==> src/rtl/cgra0_pe_in_reader.sv <==
// Input-side FIFO reader for a 7-thread round-robin PE. It pops words for live threads,
// delivers each word one cycle after its pop, and tracks 64-bit per-thread quantities.
module cgra0_pe_in_reader #(
  parameter int unsigned DATA_WIDTH  = 32,
  parameter int unsigned NUM_THREADS = 7,
  parameter int unsigned QTD_WIDTH   = 64,
  parameter int unsigned TID_W       = 3
) (
  input  logic                   clk,
  input  logic                   rst,
  input  logic                   en,
  input  logic [TID_W-1:0]       thread_idx,
  input  logic                   fifo_re_req,
  input  logic [TID_W-1:0]       thread_id,
  input  logic [QTD_WIDTH/2-1:0] qtd_low,
  input  logic                   qtd_we_low,
  input  logic [QTD_WIDTH/2-1:0] qtd_high,
  input  logic                   qtd_we_high,
  input  logic                   fifo_empty,
  output logic                   fifo_re,
  input  logic [DATA_WIDTH-1:0]  fifo_data_in,
  output logic [DATA_WIDTH-1:0]  data_out,
  output logic                   data_valid,
  output logic                   stall,
  output logic [NUM_THREADS-1:0] thread_done,
  output logic                   done_all
);

  localparam int unsigned HALF_W = QTD_WIDTH / 2;

  logic [QTD_WIDTH-1:0]   limit_q [NUM_THREADS];
  logic [QTD_WIDTH-1:0]   limit_d [NUM_THREADS];
  logic [QTD_WIDTH-1:0]   count_q [NUM_THREADS];
  logic [QTD_WIDTH-1:0]   count_d [NUM_THREADS];
  logic                   pop_q;
  logic                   pop_d;
  logic [DATA_WIDTH-1:0]  data_q;
  logic [DATA_WIDTH-1:0]  data_d;
  logic                   valid_q;
  logic                   valid_d;

  logic [NUM_THREADS-1:0] done_c;
  logic                   idx_ok_c;
  logic                   idx_done_c;
  logic                   live_c;
  logic                   fifo_re_c;
  logic                   stall_c;

  // Completion flags straight from the registered limit/count pairs.
  always_comb begin
    done_c = '0;
    for (int t = 0; t < int'(NUM_THREADS); t++) begin
      done_c[t] = (count_q[t] == limit_q[t]);
    end
  end

  // Slots beyond the last thread behave as permanently done.
  always_comb begin
    idx_ok_c   = (thread_idx < TID_W'(NUM_THREADS));
    idx_done_c = 1'b1;
    if (idx_ok_c) begin
      idx_done_c = done_c[thread_idx];
    end
    live_c    = fifo_re_req & ~idx_done_c;
    fifo_re_c = live_c & ~fifo_empty & en;
    stall_c   = live_c & fifo_empty;
  end

  // Configuration writes ignore en; a low-half write also re-arms the counter and beats a pop.
  always_comb begin
    for (int t = 0; t < int'(NUM_THREADS); t++) begin
      limit_d[t] = limit_q[t];
      count_d[t] = count_q[t];
      if (qtd_we_high && (thread_id == TID_W'(t))) begin
        limit_d[t][QTD_WIDTH-1:HALF_W] = qtd_high;
      end
      if (qtd_we_low && (thread_id == TID_W'(t))) begin
        limit_d[t][HALF_W-1:0] = qtd_low;
        count_d[t]             = '0;
      end else if (fifo_re_c && (thread_idx == TID_W'(t))) begin
        count_d[t] = count_q[t] + QTD_WIDTH'(1);
      end
    end
  end

  // Delivery stage: the popped word arrives one cycle later; a held pop survives en low.
  always_comb begin
    pop_d   = pop_q;
    data_d  = data_q;
    valid_d = valid_q;
    if (en) begin
      pop_d   = fifo_re_c;
      valid_d = pop_q;
      data_d  = pop_q ? fifo_data_in : '0;
    end
  end

  always_ff @(posedge clk) begin
    if (rst) begin
      for (int t = 0; t < int'(NUM_THREADS); t++) begin
        limit_q[t] <= '0;
        count_q[t] <= '0;
      end
      pop_q   <= 1'b0;
      data_q  <= '0;
      valid_q <= 1'b0;
    end else begin
      for (int t = 0; t < int'(NUM_THREADS); t++) begin
        limit_q[t] <= limit_d[t];
        count_q[t] <= count_d[t];
      end
      pop_q   <= pop_d;
      data_q  <= data_d;
      valid_q <= valid_d;
    end
  end

  assign fifo_re     = fifo_re_c;
  assign stall       = stall_c;
  assign data_out    = data_q;
  assign data_valid  = valid_q;
  assign thread_done = done_c;
  assign done_all    = &done_c;

endmodule

==> config.mk <==
export PLATFORM = ihp-sg13g2
export DESIGN_NAME = cgra0_pe_in_reader
export DESIGN_NICKNAME = d
export VERILOG_FILES = /design/src/rtl/cgra0_pe_in_reader.sv
export SDC_FILE = /design/constraint.sdc
export NUM_CORES = 2
export LEC_CHECK = 0
export CORE_UTILIZATION = 47
export CTS_CLUSTER_DIAMETER = 50
export DETAILED_ROUTE_END_ITERATION = 8
export DONT_BUFFER_PORTS = 1
export GPL_TIMING_DRIVEN = 0
export PLACE_DENSITY = 0.67
export REMOVE_ABC_BUFFERS = 1
export SYNTH_ARGS = -nofsm -noshare
export SYNTH_HDL_FRONTEND = slang
export SYNTH_SLANG_ARGS = --single-unit
==> constraint.sdc <==
create_clock -name clk -period 5.9 [get_ports clk]
set_clock_uncertainty 0.2 [all_clocks]
set_input_delay 1.18 -clock clk [delete_from_list [all_inputs] [get_ports clk]]
set_output_delay 1.18 -clock clk [all_outputs]
set_load 0.1 [all_outputs]
==> metrics <==
Clock Latency Late Sink 420 ps; H-tree lvl count 5; WS Path Type flop to primary output; setup ws final 317.0 ps; final number of max-transition violations 0; synth warn 1; average cell area after synthesis roughly 16 sq um; post-synthesis sequential area ratio 50.20%; first-pass GRT wire length roughly 310000 um; Starting Density between 40 and 50%; Critical Path Slowest Stage Cell nor4_2; Slew @ Worst Pin 1657 ps; Critical Path Stages 6; Commonest cells post-synth nand2_1, dfrbpq_1, buf_1, xor2_1, a21oi_1; register area 45560 sq um; share of cells above drive strength 1 4.954%; # hold bufs at CTS 0; initial antenna violation count 26; dominant synthesized flop cell dfrbpq_1; Critical Path RT 4520 ps; ranking of synthesized cells by area dfrbpq_1, xor2_1, nand2_1, a21oi_1, buf_1; setup violators final 0; clk slew on worst S/H paths 20 ps; pins over their fanout limit 2; GRT overflow 0; area taken by multi-input logic gates between 30000 and 40000 sq um; CP endpoint kind primary output; Reg2Reg Depth 14; Port Buf Inserts 0; most frequent cell after synthesis nand2_1; Nets 6428; flops & latches, synth between 900 and 1000; CP Launch Type flop; CTS Sinks 930; status complete, but fails checks; Metal3 usage 20.32%; Max-cap violations 1; GR Util Metal4 0.4175%; die area 225100 sq um; core area 190700 sq um; number of fill cells in the layout 10211; Min-Delay Path Class flop to flop; GRT busiest layer Metal2; Post-Layout Cell Count 6507; CTS tree done; routed via count about 40000; largest net degree at the start of global routing 495; Hold Slack 95.34 ps; final worst-path cycle share 94.63%; violated checks max-capacitance violations, max-fanout violations; buffer depth of the longest clock path 4; synth unique cells 34; Die Y around 470 um; CTS Buf Count 199; Metal2 GRT Util 29.02%; CP Max Fanout 9; worst path buffer plus inverter count 0; Syn Inst Count 5671; DR vias/cell approximately 6.0; Pre-antenna DRT Iters 5; min cycle time layout 5583 ps; CP dominant cell by count nand4_1; Hold Fails Final Rpt 0; final setup TNS 0 ps; TAP cells 0; Final ANT Viol Nets 0; P&R area growth vs syn 15.39%; DRT iter0 DRCs 2693; Rows 115; vias in the first global route 37919; worst slack at placement between 300 and 400 ps; chip width roughly 470 um; Post-route DRC 0; PD cells 164.0 nW/um^2; slowest stage delay, CP 1320 ps; io pins 152; CP cell instances xor2_1 -> nor4_1 -> nand4_1 -> nor4_2 -> nand4_1 -> nor2_1; Peak supply drop 10.00 mV; Post-Route WL 217700 um; Arr. time, crit path 4200 ps; Routed WL per cell 33.46 um; share of the synthesized area in the top cell type 50.20%; final HPWL from detailed placement 154000 um; Total Routing Usage GR about 12%; Rel. slew slack 33.90%; CTS Root Cell buf_16; RSZ-0062 raised after global routing no; Static Leak 5946 nW; Post-Syn Area a little over 90000 sq um; Yosys top cell by area dfrbpq_1; Top delay family on crit path simple AND/OR/NAND/NOR gates; Inst Count DP between 6000 and 7000; Final Wtd Congestion 0.4614; f_max 179.1 MHz; Hold Path Stages 2
-- kinds of logic after synthesis --
family	synth area share, %
xor+xnor	12.15
mux	0.3998
simple gates	22.29
other cells	0.007996
buf+inv	7.717
compound gates	7.235
flops	50.20
-- layout by cell type, fill, tap and decap left out, drive strengths merged, types with 95 or more instances in the layout --
master,synthesis,layout
nand2,1053,1053
dfrbpq,930,930
tiehi,1,930
xor2,596,596
buf,814,567
a21oi,560,560
nor2,430,430
nand3,177,177
nand4,168,168
xnor2,164,164
inv,82,148
nor4,133,133
o21ai,101,101
and2,95,95
-- what timing repair did --
item / CTS / global route
pin swaps: 2 / 3
resized for setup: 2 / 2
hold endpoints to repair: 0 / 0
endpoints found under the setup margin: 1 / 2
setup buffers: 0 / 1
-- flip-flops by register name, indices dropped and copies added (netlist names) --
| name | count |
|---|---|
| data_out | 32 |
| count_q | 448 |
| limit_q | 448 |
| data_valid | 1 |
| pop_q | 1 |
-- worst min-delay path: cells and delay by family (launching register included) --
family             cells  cell delay, ps
AOI/OAI and AO/OA      1              50
DFF                    1             170
and+or+nand+nor        1              30
-- where the power goes --
group | total (mW) | internal [mW] | switching, mW
registers | 8.66 | 8.63 | 0.0341
logic | 0.465 | 0.108 | 0.356
clock network | 8.05 | 5.62 | 2.42
-- final cells by class --
| type | instances | area share, % |
|---|---|---|
| antenna | 88 | 0.4574 |
| sequential | 930 | 43.50 |
| timing repair buffer | 332 | 2.356 |
| clock inverter | 66 | 0.4730 |
| tie | 930 | 6.445 |
| multi-input combinational | 3844 | 36.53 |
| clock buffer | 235 | 9.804 |
| inverter | 82 | 0.4314 |
-- metrics by stage --
stage          utilization [%]  power, mW  cell area, sq um
2_1_floorplan                -      8.984             90950
3_3_place_gp             47.69      9.102             90950
3_5_place_dp             48.99      9.149             93440
4_1_cts                  54.64      17.13            104200
5_1_grt                  54.89      17.49            104700
6_report                 54.91      17.18            104700
-- routing by layer --
| metal | routed length [um] | up-vias |
|---|---|---|
| Metal5 | 1602 | - |
| Metal4 | 11330 | 195 |
| Metal3 | 97900 | 1272 |
| Metal2 | 106900 | 18106 |
| Metal1 | - | 19671 |
-- final timing paths --
path	end	slack, ps	startpoint
worst max-delay path	done_all	320	count_q[5][26]
worst min-delay path	pop_q	100	pop_q
worst max register to register	count_q[2][56]	1730	count_q[2][0]
worst min register to register	pop_q	100	pop_q
No activity file was read; power rests on OpenSTA's default activity.
